==> config.mk <==
export PLATFORM = asap7
export DESIGN_NAME = reset_sequencer
export DESIGN_NICKNAME = d
export VERILOG_FILES = /design/src/rtl/reset_sequencer.sv
export SDC_FILE = /design/constraint.sdc
export NUM_CORES = 1
export LEC_CHECK = 0
export BUFFER_PORTS_ARGS = -buffer_cell BUFx2_ASAP7_75t_R
export CAP_MARGIN = 20
export CELL_PAD_IN_SITES_DETAIL_PLACEMENT = 0
export CELL_PAD_IN_SITES_GLOBAL_PLACEMENT = 1
export CORE_ASPECT_RATIO = 1.5
export CORE_MARGIN = 3
export CORE_UTILIZATION = 40
export CORNER = WC
export CTS_CLUSTER_SIZE = 24
export DETAILED_ROUTE_END_ITERATION = 10
export PLACE_DENSITY = 0.79
export SLEW_MARGIN = 0
export SYNTH_ARGS = -nofsm -noshare
export SYNTH_HDL_FRONTEND = slang
export SYNTH_SLANG_ARGS = --single-unit
==> constraint.sdc <==
# times in ps, capacitances in fF
create_clock -name clk -period 372 [get_ports clk]
set_input_delay 74.4 -clock clk [delete_from_list [all_inputs] [get_ports clk]]
set_output_delay 74.4 -clock clk [all_outputs]
set_load 1 [all_outputs]
==> src/rtl/reset_sequencer.sv <==
// Reset bring-up: synchronise lock/button, debounce button, qualify lock, then
// release NUM_CH domains in order. Define RESET_SEQ_CAUSE_EN for the sticky cause port.
module reset_sequencer #(
    parameter int NUM_CH      = 3,
    parameter int STAGGER     = 16,
    parameter int LOCK_STABLE = 1024,
    parameter int DEBOUNCE    = 4096,
    parameter int SYNC_STAGES = 2
) (
    input  logic              clk,
    input  logic              reset,
    input  logic              lock_in,
    input  logic              button_n,
    output logic [NUM_CH-1:0] reset_out,
    output logic              ready
`ifdef RESET_SEQ_CAUSE_EN
    ,
    output logic [1:0]        cause
`endif
);

    // state       | meaning
    // S_HOLD      | all domains held in reset, waiting for fault to clear
    // S_WAIT_LOCK | counting LOCK_STABLE clean cycles
    // S_STAGGER   | releasing domains one per STAGGER cycles
    // S_RUN       | all domains released
    typedef enum logic [1:0] {
        S_HOLD,
        S_WAIT_LOCK,
        S_STAGGER,
        S_RUN
    } state_t;

    localparam int LS_W  = (LOCK_STABLE > 1) ? $clog2(LOCK_STABLE) : 1;
    localparam int ST_W  = (STAGGER > 1) ? $clog2(STAGGER) : 1;
    localparam int CNT_W = (LS_W > ST_W) ? LS_W : ST_W;
    localparam int DB_W  = (DEBOUNCE > 1) ? $clog2(DEBOUNCE) : 1;
    localparam int IDX_W = (NUM_CH > 1) ? $clog2(NUM_CH) : 1;

    localparam logic [CNT_W-1:0] LS_LAST  = CNT_W'(LOCK_STABLE - 1);
    localparam logic [CNT_W-1:0] ST_LAST  = CNT_W'(STAGGER - 1);
    localparam logic [DB_W-1:0]  DB_LAST  = DB_W'(DEBOUNCE - 1);
    localparam logic [IDX_W-1:0] IDX_LAST = IDX_W'(NUM_CH - 1);

    logic [SYNC_STAGES-1:0] lock_sync;
    logic [SYNC_STAGES-1:0] btn_sync;
    logic                   lock_s;
    logic                   btn_s;
    logic                   btn_db;
    logic [DB_W-1:0]        db_cnt;
    logic                   fault;

    state_t             state_q, state_d;
    logic [CNT_W-1:0]   cnt_q, cnt_d;
    logic [IDX_W-1:0]   idx_q, idx_d;
    logic [NUM_CH-1:0]  rst_q, rst_d;
    logic               ready_q, ready_d;

    always_ff @(posedge clk) begin
        if (reset) begin
            lock_sync <= '0;
            btn_sync  <= '1;
        end else begin
            lock_sync <= {lock_sync[SYNC_STAGES-2:0], lock_in};
            btn_sync  <= {btn_sync[SYNC_STAGES-2:0], button_n};
        end
    end

    assign lock_s = lock_sync[SYNC_STAGES-1];
    assign btn_s  = btn_sync[SYNC_STAGES-1];

    // The debounced state only flips after DEBOUNCE consecutive differing samples.
    always_ff @(posedge clk) begin
        if (reset) begin
            btn_db <= 1'b1;
            db_cnt <= '0;
        end else if (btn_s == btn_db) begin
            db_cnt <= '0;
        end else if (db_cnt == DB_LAST) begin
            btn_db <= btn_s;
            db_cnt <= '0;
        end else begin
            db_cnt <= db_cnt + 1'b1;
        end
    end

    assign fault = !lock_s || !btn_db;

    always_ff @(posedge clk) begin
        if (reset) begin
            state_q <= S_HOLD;
            cnt_q   <= '0;
            idx_q   <= '0;
            rst_q   <= '1;
            ready_q <= 1'b0;
        end else begin
            state_q <= state_d;
            cnt_q   <= cnt_d;
            idx_q   <= idx_d;
            rst_q   <= rst_d;
            ready_q <= ready_d;
        end
    end

    always_comb begin
        state_d = state_q;
        cnt_d   = cnt_q;
        idx_d   = idx_q;
        rst_d   = rst_q;
        ready_d = ready_q;
        case (state_q)
            S_HOLD: begin
                rst_d   = '1;
                ready_d = 1'b0;
                if (!fault) begin
                    state_d = S_WAIT_LOCK;
                    cnt_d   = '0;
                end
            end
            S_WAIT_LOCK: begin
                if (fault) begin
                    state_d = S_HOLD;
                end else if (cnt_q == LS_LAST) begin
                    state_d = S_STAGGER;
                    cnt_d   = '0;
                    idx_d   = '0;
                end else begin
                    cnt_d = cnt_q + 1'b1;
                end
            end
            S_STAGGER: begin
                if (fault) begin
                    state_d = S_HOLD;
                    rst_d   = '1;
                end else if (cnt_q == ST_LAST) begin
                    cnt_d = '0;
                    for (int k = 0; k < NUM_CH; k++) begin
                        if (idx_q == IDX_W'(k)) rst_d[k] = 1'b0;
                    end
                    if (idx_q == IDX_LAST) begin
                        state_d = S_RUN;
                        ready_d = 1'b1;
                    end else begin
                        idx_d = idx_q + 1'b1;
                    end
                end else begin
                    cnt_d = cnt_q + 1'b1;
                end
            end
            S_RUN: begin
                if (fault) begin
                    state_d = S_HOLD;
                    rst_d   = '1;
                    ready_d = 1'b0;
                end
            end
            default: begin
                state_d = S_HOLD;
                rst_d   = '1;
                ready_d = 1'b0;
            end
        endcase
    end

    assign reset_out = rst_q;
    assign ready     = ready_q;

`ifdef RESET_SEQ_CAUSE_EN
    logic [1:0] cause_q;

    // Only faults that knock a live sequence back into HOLD are recorded.
    always_ff @(posedge clk) begin
        if (reset) begin
            cause_q <= 2'b00;
        end else if (fault && (state_q != S_HOLD)) begin
            cause_q <= cause_q | {!btn_db, !lock_s};
        end
    end

    assign cause = cause_q;
`endif

endmodule

==> results of run 1 <==
==> final timing paths <==
| path | startpoint | endpoint | slack (ps) | cells past startpoint |
|---|---|---|---|---|
| worst max register to register | cnt_q[0]$_SDFFE_PP0P_ | idx_q[1]$_SDFFE_PP0P_ | -10 | 5 |
| worst min-delay path | reset | lock_sync[1]$_SDFF_PP0_ | 15 | 2 |
| worst min register to register | btn_sync[0]$_SDFF_PP1_ | btn_sync[1]$_SDFF_PP1_ | 68 | 1 |
| worst max-delay path | cnt_q[0]$_SDFFE_PP0P_ | idx_q[1]$_SDFFE_PP0P_ | -10 | 5 |
==> report_power, final <==
| part | total, mW | switching, mW | internal (mW) | leakage, nW |
|---|---|---|---|---|
| Combinational | 0.00632 | 0.00347 | 0.00260 | 250 |
| Clock | 0.0934 | 0.0317 | 0.0617 | 28.8 |
| Sequential | 0.0882 | 0.000394 | 0.0877 | 93.4 |
| Total | 0.188 | 0.0356 | 0.152 | 373 |
==> worst reg2reg max path, delay by kind of cell (launching register included) <==
family / cells / stage delay, ps
AOI/OAI and AO/OA: 2 / 115
buffers and inverters: 1 / 42
DFF: 1 / 91
and+or+nand+nor: 2 / 134
==> metal layers <==
metal | up-vias | global-route usage [%] | wire, um
M1 | 704 | - | -
M2 | 921 | 4.63 | 140
M3 | 50 | 6.47 | 248
M4 | 9 | 1.20 | 25
M5 | 0 | 0.743 | 8
M6 | 0 | 0 | 0
M7 | - | 0 | 0
==> layout make-up <==
cell class / instances / share of cell area (%)
sequential: 35 / 34.8
tap: 68 / 6.76
timing repair buffer: 37 / 9.35
clock buffer: 8 / 4.92
multi-input combinational: 124 / 42.5
inverter: 11 / 1.64
==> synth_stat cells, types with 2 or more instances <==
master / count
OA211x2: 4
BUFx2: 7
NAND2x1: 22
OAI21x1: 6
AO21x1: 8
AO221x1: 2
OR2x2: 5
INVx1: 11
XOR2x2: 5
OA21x2: 2
NOR2x1: 8
AND2x2: 8
BUFx3: 2
DFFHQNx1: 35
BUFx6f: 2
OR5x1: 4
OR4x1: 8
OR3x1: 11
AND3x1: 12
AND4x1: 10
==> flip-flops by register name (all words and copies together), names as in the netlist <==
name and flops:
db_cnt 12, cnt_q 10, reset_out 3, btn_sync 2
idx_q 2, lock_sync 2, state_q 2, btn_db 1
ready 1
==> what timing repair did <==
| item | CTS | global route |
|---|---|---|
| gates cloned | 0 | 0 |
| setup endpoints to repair | 4 | 14 |
| setup buffers | 2 | 2 |
| pin swaps | 4 | 4 |
| hold buffers | 0 | 0 |
==> metrics by stage <==
step	std cells	util [%]
after floorplan	181	-
after global placement	271	47.9
after detailed placement	271	47.9
after CTS	281	50.7
after global routing	283	51.0
final	283	51.0
==> kinds of logic after synthesis <==
| logic type | count (synthesis) |
|---|---|
| compound gates | 26 |
| xor+xnor | 5 |
| fa+ha+maj | 1 |
| buf+inv | 22 |
| flops | 35 |
| simple gates | 92 |
==> out/summary.txt, run 1 <==
Status: finished with violations
Failing checks: negative setup slack
Warning count from the yosys run: 1
Leading cell types in the layout, fill and taps excluded: BUFx2 (39), DFFHQNx1 (35), NAND2x1 (22)
Startpoint types: register
CTS tree: built
Commonest non-fill, non-tap cell in the layout: BUFx2
Pin count of the biggest net entering global routing: 16
Die outline area: 191 sq um
# nets final: 218
Pin slew with the least headroom to its limit: 96.1 ps
Post-synthesis share of cell area spent on full adders, half adders and majority gates: 0.544%
Fraction of the mapped netlist area in simple logic gates: 35.3%
Count of buffering cells on the critical path with inverters included: 1
Number of buffers created by CTS: 5
XOR/XNOR Fraction of Synth Area: 3.32%
Buffer cell driving the clock tree root: BUFx2
Number of cell rows: 34
Max Fclk: 2620 MHz
Final Slew Violations: 0
Wire length of the first global-routing pass: 699 um
Fraction of registers with async set/reset: 0%
Final worst path period share: 103%
Leakage: 373 nW
Area used by sequential logic in the layout: 10.2 sq um
Clock latency on the worst-skew pair: 80 ps
Sum of overflow across all layers after global routing: 0
Critical path data required time: 449 ps
Kind of critical path: reg -> reg
Final antenna-violating net count: 0
Ordered cell list for the critical path: OR4x1, BUFx3, OR3x1, OA33x2, AO221x1
Clock-pin slew on the worst setup and hold paths: 54 ps
Mean Syn Cell Area: 0.133 sq um
Final weighted congestion of routability-driven global placement: 0.487
Max_slew headroom: 70.0%
Count of inserted antenna diode cells: 0
Crit path max-delay cell type: DFFHQNx1
Post-DR wirelength/cell: 1.49 um
Cell Area, Synth: 24.1 sq um
Area growth from synthesis to layout: 21.5%
Std-Cell Core Area: 57.5 sq um
Worst hold slack: 15.1 ps
Number of instances in the synthesized netlist: 181
Most used flip-flop cell after synthesis: DFFHQNx1
Critical path peak fanout: 6
RSZ-0062 raised after global routing: yes
Die extent in y: 15.5 um
Final std cell area, no fill: 29.3 sq um
Cell area reported after detailed placement: 27.6 sq um
Delay-heaviest family, CP: simple AND/OR/NAND/NOR gates
Number of detailed-routing iterations run before antenna repair: 4
Buffers from clock root to sink, at most: 2
Placed wire-length estimate: 323 um
Total power after layout: 0.188 mW
Data arrival time of the critical path: 459 ps
Vias in the first global route: 1720
Via-to-Cell Ratio: 5.95
Synth Register Bits: 35
DRC violation total after the first TritonRoute iteration: 68
Maximum Capacitance Violations: 0
Maximum level of the CTS H-tree: 2
Multi-input logic area: 12.5 sq um
Area share of the largest cell type after synthesis: 42.3%
Detailed Route WL: 422 um
Net Count, Synth: 185
Smallest setup slack after layout: -9.83 ps
Die X: 12.3 um
Port buffer count: 7
Synthesized-area fraction occupied by ao, oa, aoi and oai cells: 12.4%
Setup Skew: 8.10 ps
Slowest cell delay on critical path: 91 ps
Count of boundary I/O pins: 8
Power density cells: 6410 mW/mm^2
Effective utilization at floorplan: 42.0%
Peak ir drop on the vdd network: 2620 uV
Nature of the critical path endpoint: register
Total negative slack for setup checks: -12.9 ps
# setup viols final: 2
Number of hold-slack violations in the final timing report: 0
Clock net sink count: 35
Pre-CTS WS: -8.66 ps
Combinational family with the most area after synthesis: simple AND/OR/NAND/NOR gates
Filler Cell Count: 297
Total of cells resized after clock tree synthesis: 0
Share of cells above drive strength 1: 34.4%
Biggest area contributors in the synthesized netlist: DFFHQNx1 (42%), NAND2x1 (8.0%), AND3x1 (4.4%)
Total via count in the routed design: 1684
Worst hold path type: in -> reg
Final Critical Period: 382 ps
Tot GR Track Use: 2.73%
Largest area contributor in the netlist: DFFHQNx1
Number of distinct library cell variants in the gate-level netlist after synthesis: 29
Part of the Yosys area used for sequential elements: 42.3%
Remaining DRCs: 0
Power figures use the tool's default switching activity.
==> run 2: changes to the inputs <==
Settings changed: CTS_BUF_LIST set to BUFx8_ASAP7_75t_R.
==> run 2 against run 1 <==
Effect of this change: the flow now finishes without violations; clock-buffer cell count shrank 3; largest power group is now sequential cells; final cell count fell by 0.35%; flip-flop and latch count stayed put.
==> out/summary.txt, run 2 (synthesis gave the netlist of run 1 again) <==
Nature of the critical path endpoint: register
Startpoint types: register
Slowest cell delay on critical path: 91 ps (about the same)
Switching Fraction: 21.9% (+3.0 points)
Wire length of the first global-routing pass: 703 um (+0.57%)
Post-DR wirelength/cell: 1.48 um (-0.83%)
Reg-to-reg startpoint: cnt_q[3]$_SDFFE_PP0P_
Wire length on M2: 144 um (+2.9%)
Final Critical Period: 369 ps (-13.0 ps)
DRC violation total after the first TritonRoute iteration: 49 (-28%)
Total negative slack for setup checks: 0 ps (+12.9 ps)
Commonest non-fill, non-tap cell in the layout: DFFHQNx1
Critical path origin: cnt_q[3]$_SDFFE_PP0P_
CTS tree: built
Via-to-Cell Ratio: 5.97 (+0.30%)
Final worst path period share: 99.2% (-3.5 points)
Number of hold-slack violations in the final timing report: 0 (unchanged)
Die X: 12.3 um (unchanged)
Pin count of the biggest net entering global routing: 16 (unchanged)
Kind of critical path: reg -> reg
Vias in the first global route: 1716 (-0.23%)
Sum of overflow across all layers after global routing: 0 (unchanged)
Die outline area: 191 sq um (unchanged)
Max Fclk: 2710 MHz (+3.5%)
Peak ir drop on the vdd network: 1810 uV (-31%)
Post-Place Cells: 271 (unchanged)
Number of buffers created by CTS: 5 (unchanged)
Worst hold slack: 34.4 ps (+19.3 ps)
Final Slew Violations: 0 (unchanged)
Effective utilization at floorplan: 42.0% (unchanged)
Clock net sink count: 35 (unchanged)
Buffer cell driving the clock tree root: BUFx8
Flip-flop count of the largest register, all copies and words added: 12 (unchanged)
Final cell utilization of the core: 50.3% (-0.71 points)
Critical path data required time: 421 ps (-28 ps)
Fraction of power consumed by sequential logic: 53.5% (+6.6 points)
Die extent in y: 15.5 um (unchanged)
Placed wire-length estimate: 323 um (unchanged)
Fraction of power consumed by the clock network: 42.7% (-7.0 points)
Area growth from synthesis to layout: 19.8%
Share of cells above drive strength 1: 34.1% (-0.31 points)
Maximum Capacitance Violations: 0 (unchanged)
RSZ-0062 raised after global routing: yes
Number of detailed-routing iterations run before antenna repair: 2 (-2)
Port buffer count: 7 (unchanged)
Setup Skew: 3.32 ps (-4.79 ps)
Count of boundary I/O pins: 8 (unchanged)
Startpoint of the lowest-slack hold path: reset
Tot GR Track Use: 2.76% (+0.028 points)
Total power after layout: 0.166 mW (-11%)
Clock latency on the worst-skew pair: 68 ps (-12 ps)
Crit path max-delay cell type: OR5x1
Remaining DRCs: 0 (unchanged)
Buffers from clock root to sink, at most: 2 (unchanged)
Worst hold path type: in -> reg
Combinational power share: 3.8% (+0.4 points)
Switching component of the power: 0.0365 mW (+2.5%)
Leakage: 362 nW (-2.8%)
Pre-CTS WS: -8.66 ps (unchanged)
Post-route insts no fill: 282 (-0.35%)
M4 routed WL: 25 um (unchanged)
Std-Cell Core Area: 57.5 sq um (unchanged)
Pin slew with the least headroom to its limit: 96.7 ps (+0.636 ps)
Leading cell types in the layout, fill and taps excluded: DFFHQNx1 (35), BUFx2 (33), NAND2x1 (22)
Count of inserted antenna diode cells: 0 (unchanged)
Detailed Route WL: 417 um (-1.2%)
Data arrival time of the critical path: 418 ps (-41 ps)
Number of cell rows: 34 (unchanged)
Smallest setup slack after layout: 3.13 ps (+13.0 ps)
Number of buffers added to fix hold violations after cts: 0 (unchanged)
Status: complete, no violations
Cell area reported after detailed placement: 27.6 sq um (unchanged)
Final weighted congestion of routability-driven global placement: 0.487 (unchanged)
Register with the most flip-flops: db_cnt
Final antenna-violating net count: 0 (unchanged)
Final std cell area, no fill: 28.9 sq um (-1.4%)
# setup viols final: 0 (-2)
Routed length on M3: 238 um (-4.0%)
Ordered cell list for the critical path: OR4x1, OR5x1, XOR2x2, AND3x1
Power density cells: 5750 mW/mm^2 (-10%)
Int Power: 0.130 mW (-15%)
Critical path peak fanout: 7 (+1)
Total via count in the routed design: 1683 (-0.059%)
Maximum level of the CTS H-tree: 2 (unchanged)
Max_slew headroom: 69.8% (-0.20 points)
Clock-pin slew on the worst setup and hold paths: 23 ps (-32 ps)
# nets final: 217 (-0.46%)
## run 2: power by group through the flow
stage	logic, mW	clock network, mW	registers (mW)
after floorplan	0.00487	0	0.0922
after global placement	0.00625	0	0.0920
after detailed placement	0.00635	0	0.0920
after CTS	0.00637	0.0723	0.0891
after global routing	0.00666	0.0751	0.0890
final	0.00632	0.0710	0.0890
## run 2: final timing paths
| path | endpoint | slack (ps) | cells past startpoint |
|---|---|---|---|
| setup / recovery | cnt_q[6]$_SDFFE_PP0P_ | 3 | 4 |
| hold / removal | lock_sync[1]$_SDFF_PP0_ | 34 | 2 |
| setup reg to reg | cnt_q[6]$_SDFFE_PP0P_ | 3 | 4 |
| hold reg to reg | btn_sync[1]$_SDFF_PP1_ | 70 | 1 |
## run 2: layer usage
metal | part of all wire (%) | track usage, % | vias up
M7 | 0 | 0 | -
M6 | 0 | 0 | 0
M5 | 1.9 | 0.929 | 0
M4 | 6.0 | 1.20 | 11
M3 | 57 | 6.36 | 46
M2 | 35 | 4.74 | 924
M1 | - | - | 702
## run 2: critical path: cells and delay by family, from the launching register on
| family | cells | cell delay, ps |
|---|---|---|
| and+or+nand+nor | 3 | 211 |
| DFF | 1 | 81 |
| xor gates and xnor gates | 1 | 58 |
## run 2: area by class of cell
cell class / count / area [sq um]
timing repair buffer: 36 / 2.67
inverter: 11 / 0.481
multi-input combinational: 124 / 12.5
sequential: 35 / 10.2
fill: 304 / 28.6
clock inverter: 3 / 0.233
clock buffer: 5 / 0.875
tap: 68 / 1.98
## run 2: repair_timing
item / in CTS / in global routing
resized for setup: 0 / 1
pin swaps: 3 / 8
setup buffers: 1 / 2
endpoints found under the hold margin: 0 / 0
setup endpoints to repair: 1 / 8
==> run 3: changes to the inputs <==
Settings changed: REMOVE_ABC_BUFFERS set to 1.
==> run 3 against run 2 <==
Effect of this change: the run now ends with negative setup slack unresolved; combinational power barely moved; flip-flop and latch count did not move; final cell count fell by 0.71%; clock-buffer cell count is the same; first-iteration DRC count fell by 39%; die area unchanged; register-to-register slack got worse by 4 ps; via count down 2.4%; highest routed layer unchanged.
==> out/summary.txt, run 3 (synthesis gave the netlist of run 1 again) <==
Status: finished with violations
Failing checks: negative setup slack
Clock-pin slew on the worst setup and hold paths: 22 ps (about the same)
Effective utilization at floorplan: 42.0% (unchanged)
Worst hold path type: in -> reg
Clock latency on the worst-skew pair: 68 ps (about the same)
Leakage: 359 nW (-0.85%)
Via-to-Cell Ratio: 5.86 (-1.7%)
Final worst path period share: 100% (+0.97 points)
Die outline area: 191 sq um (unchanged)
Max Fclk: 2680 MHz (-0.97%)
Post-Place Cells: 270 (-0.37%)
Final antenna-violating net count: 0 (unchanged)
Flip-flop count of the largest register, all copies and words added: 12 (unchanged)
Vias in the first global route: 1689 (-1.6%)
CTS tree: built
Tot GR Track Use: 2.74% (-0.015 points)
Total negative slack for setup checks: -0.494 ps (-0.494 ps)
Power density cells: 5760 mW/mm^2 (about the same)
Die X: 12.3 um (unchanged)
Wire length on M2: 134 um (-6.9%)
DRC violation total after the first TritonRoute iteration: 30 (-39%)
Detailed Route WL: 418 um (+0.24%)
Routed length on M3: 255 um (+7.1%)
Critical path data required time: 420 ps (about the same)
Final cell utilization of the core: 50.0% (-0.25 points)
Sum of overflow across all layers after global routing: 0 (unchanged)
Count of buffering cells on the critical path with inverters included: 0 (unchanged)
Total via count in the routed design: 1642 (-2.4%)
Critical path peak fanout: 8 (+1)
Wire length of the first global-routing pass: 699 um (-0.57%)
Buffers from clock root to sink, at most: 2 (unchanged)
Register with the most flip-flops: db_cnt
Slowest cell delay on critical path: 91 ps (about the same)
RSZ-0062 raised after global routing: yes
Clock net sink count: 35 (unchanged)
Data arrival time of the critical path: 421 ps (+3 ps)
Share of cells above drive strength 1: 34.0% (-0.15 points)
# nets final: 215 (-0.92%)
M4 routed WL: 16 um (-36%)
Ordered cell list for the critical path: OR4x1, OR5x1, XOR2x2, AND3x1
Pin slew with the least headroom to its limit: 96.4 ps (-0.329 ps)
Kind of critical path: reg -> reg
Count of inserted antenna diode cells: 0 (unchanged)
Total power after layout: 0.166 mW (-0.44%)
Smallest setup slack after layout: -0.494 ps (-3.62 ps)
Leading cell types in the layout, fill and taps excluded: DFFHQNx1 (35), BUFx2 (32), NAND2x1 (22)
Buffer cell driving the clock tree root: BUFx8
Pin count of the biggest net entering global routing: 16 (unchanged)
Setup Skew: 3.91 ps (+0.596 ps)
Number of buffers added to fix hold violations after cts: 0 (unchanged)
Crit path max-delay cell type: OR4x1
Die extent in y: 15.5 um (unchanged)
Port buffer count: 7 (unchanged)
Startpoint types: register
Number of hold-slack violations in the final timing report: 0 (unchanged)
Maximum Capacitance Violations: 0 (unchanged)
# setup viols final: 1 (+1)
Count of boundary I/O pins: 8 (unchanged)
Nature of the critical path endpoint: register
Commonest non-fill, non-tap cell in the layout: DFFHQNx1
Post-DR wirelength/cell: 1.49 um (+0.96%)
Post-route insts no fill: 280 (-0.71%)
Delay-heaviest family, CP: simple AND/OR/NAND/NOR gates
Maximum level of the CTS H-tree: 2 (unchanged)
Remaining DRCs: 0 (unchanged)
Worst hold slack: 36.9 ps (+2.53 ps)
Final weighted congestion of routability-driven global placement: 0.499 (+2.4%)
Number of buffers created by CTS: 5 (unchanged)
Number of detailed-routing iterations run before antenna repair: 2 (unchanged)
Area growth from synthesis to layout: 19.2%
Std-Cell Core Area: 57.5 sq um (unchanged)
Number of cell rows: 34 (unchanged)
Placed wire-length estimate: 329 um (+1.8%)
Max_slew headroom: 69.9% (+0.10 points)
Final Slew Violations: 0 (unchanged)
Peak ir drop on the vdd network: 1500 uV (-17%)
Filler Cell Count: 311 (+2.3%)
Final Critical Period: 372 ps (+3.62 ps)
run 3: cell type report:
| type | count | area, sq um | area share (%) |
|---|---|---|---|
| clock buffer | 5 | 0.875 | 3.04 |
| clock inverter | 3 | 0.233 | 0.811 |
| tap | 68 | 1.98 | 6.89 |
| timing repair buffer | 34 | 2.51 | 8.72 |
| inverter | 11 | 0.481 | 1.67 |
| sequential | 35 | 10.2 | 35.5 |
| multi-input combinational | 124 | 12.5 | 43.4 |
run 3: timing repair:
item,4_1_cts,5_1_grt
setup endpoints to repair,2,15
setup buffers,0,2
gates resized for setup,0,2
pin swaps,3,7
run 3: path summary, 6_finish.rpt:
path                                        startpoint                      end  slack (ps)  cells past startpoint
worst max-delay path             cnt_q[2]$_SDFFE_PP0P_    cnt_q[6]$_SDFFE_PP0P_        -0.5                      4
worst min-delay path                           lock_in  lock_sync[0]$_SDFF_PP0_          37                      2
worst max register to register   cnt_q[2]$_SDFFE_PP0P_    cnt_q[6]$_SDFFE_PP0P_        -0.5                      4
worst min register to register  btn_sync[0]$_SDFF_PP1_   btn_sync[1]$_SDFF_PP1_          68                      1
run 3: layer usage:
layer  track usage, %  vias up  share of wire [%]
M7                  0        -                  0
M6                  0        0                  0
M5              0.950        0                2.4
M4               1.01       13                3.8
M3               6.80       41                 61
M2               4.29      890                 32
M1                  -      698                  -
run 3: stage by stage:
stage	area, sq um	worst slack (ps)
2_1_floorplan	23.2	-28.0
3_3_place_gp	27.5	-7.56
3_5_place_dp	27.5	-12.5
4_1_cts	28.6	-2.26
5_1_grt	28.8	-6.23
6_report	28.8	-0.494
run 3: power by group:
| group | internal, mW | leakage, nW | total (mW) | switching (mW) |
|---|---|---|---|---|
| registers | 0.0886 | 93.4 | 0.0890 | 0.000377 |
| clock network | 0.0385 | 20.0 | 0.0703 | 0.0318 |
| logic | 0.00255 | 246 | 0.00632 | 0.00353 |
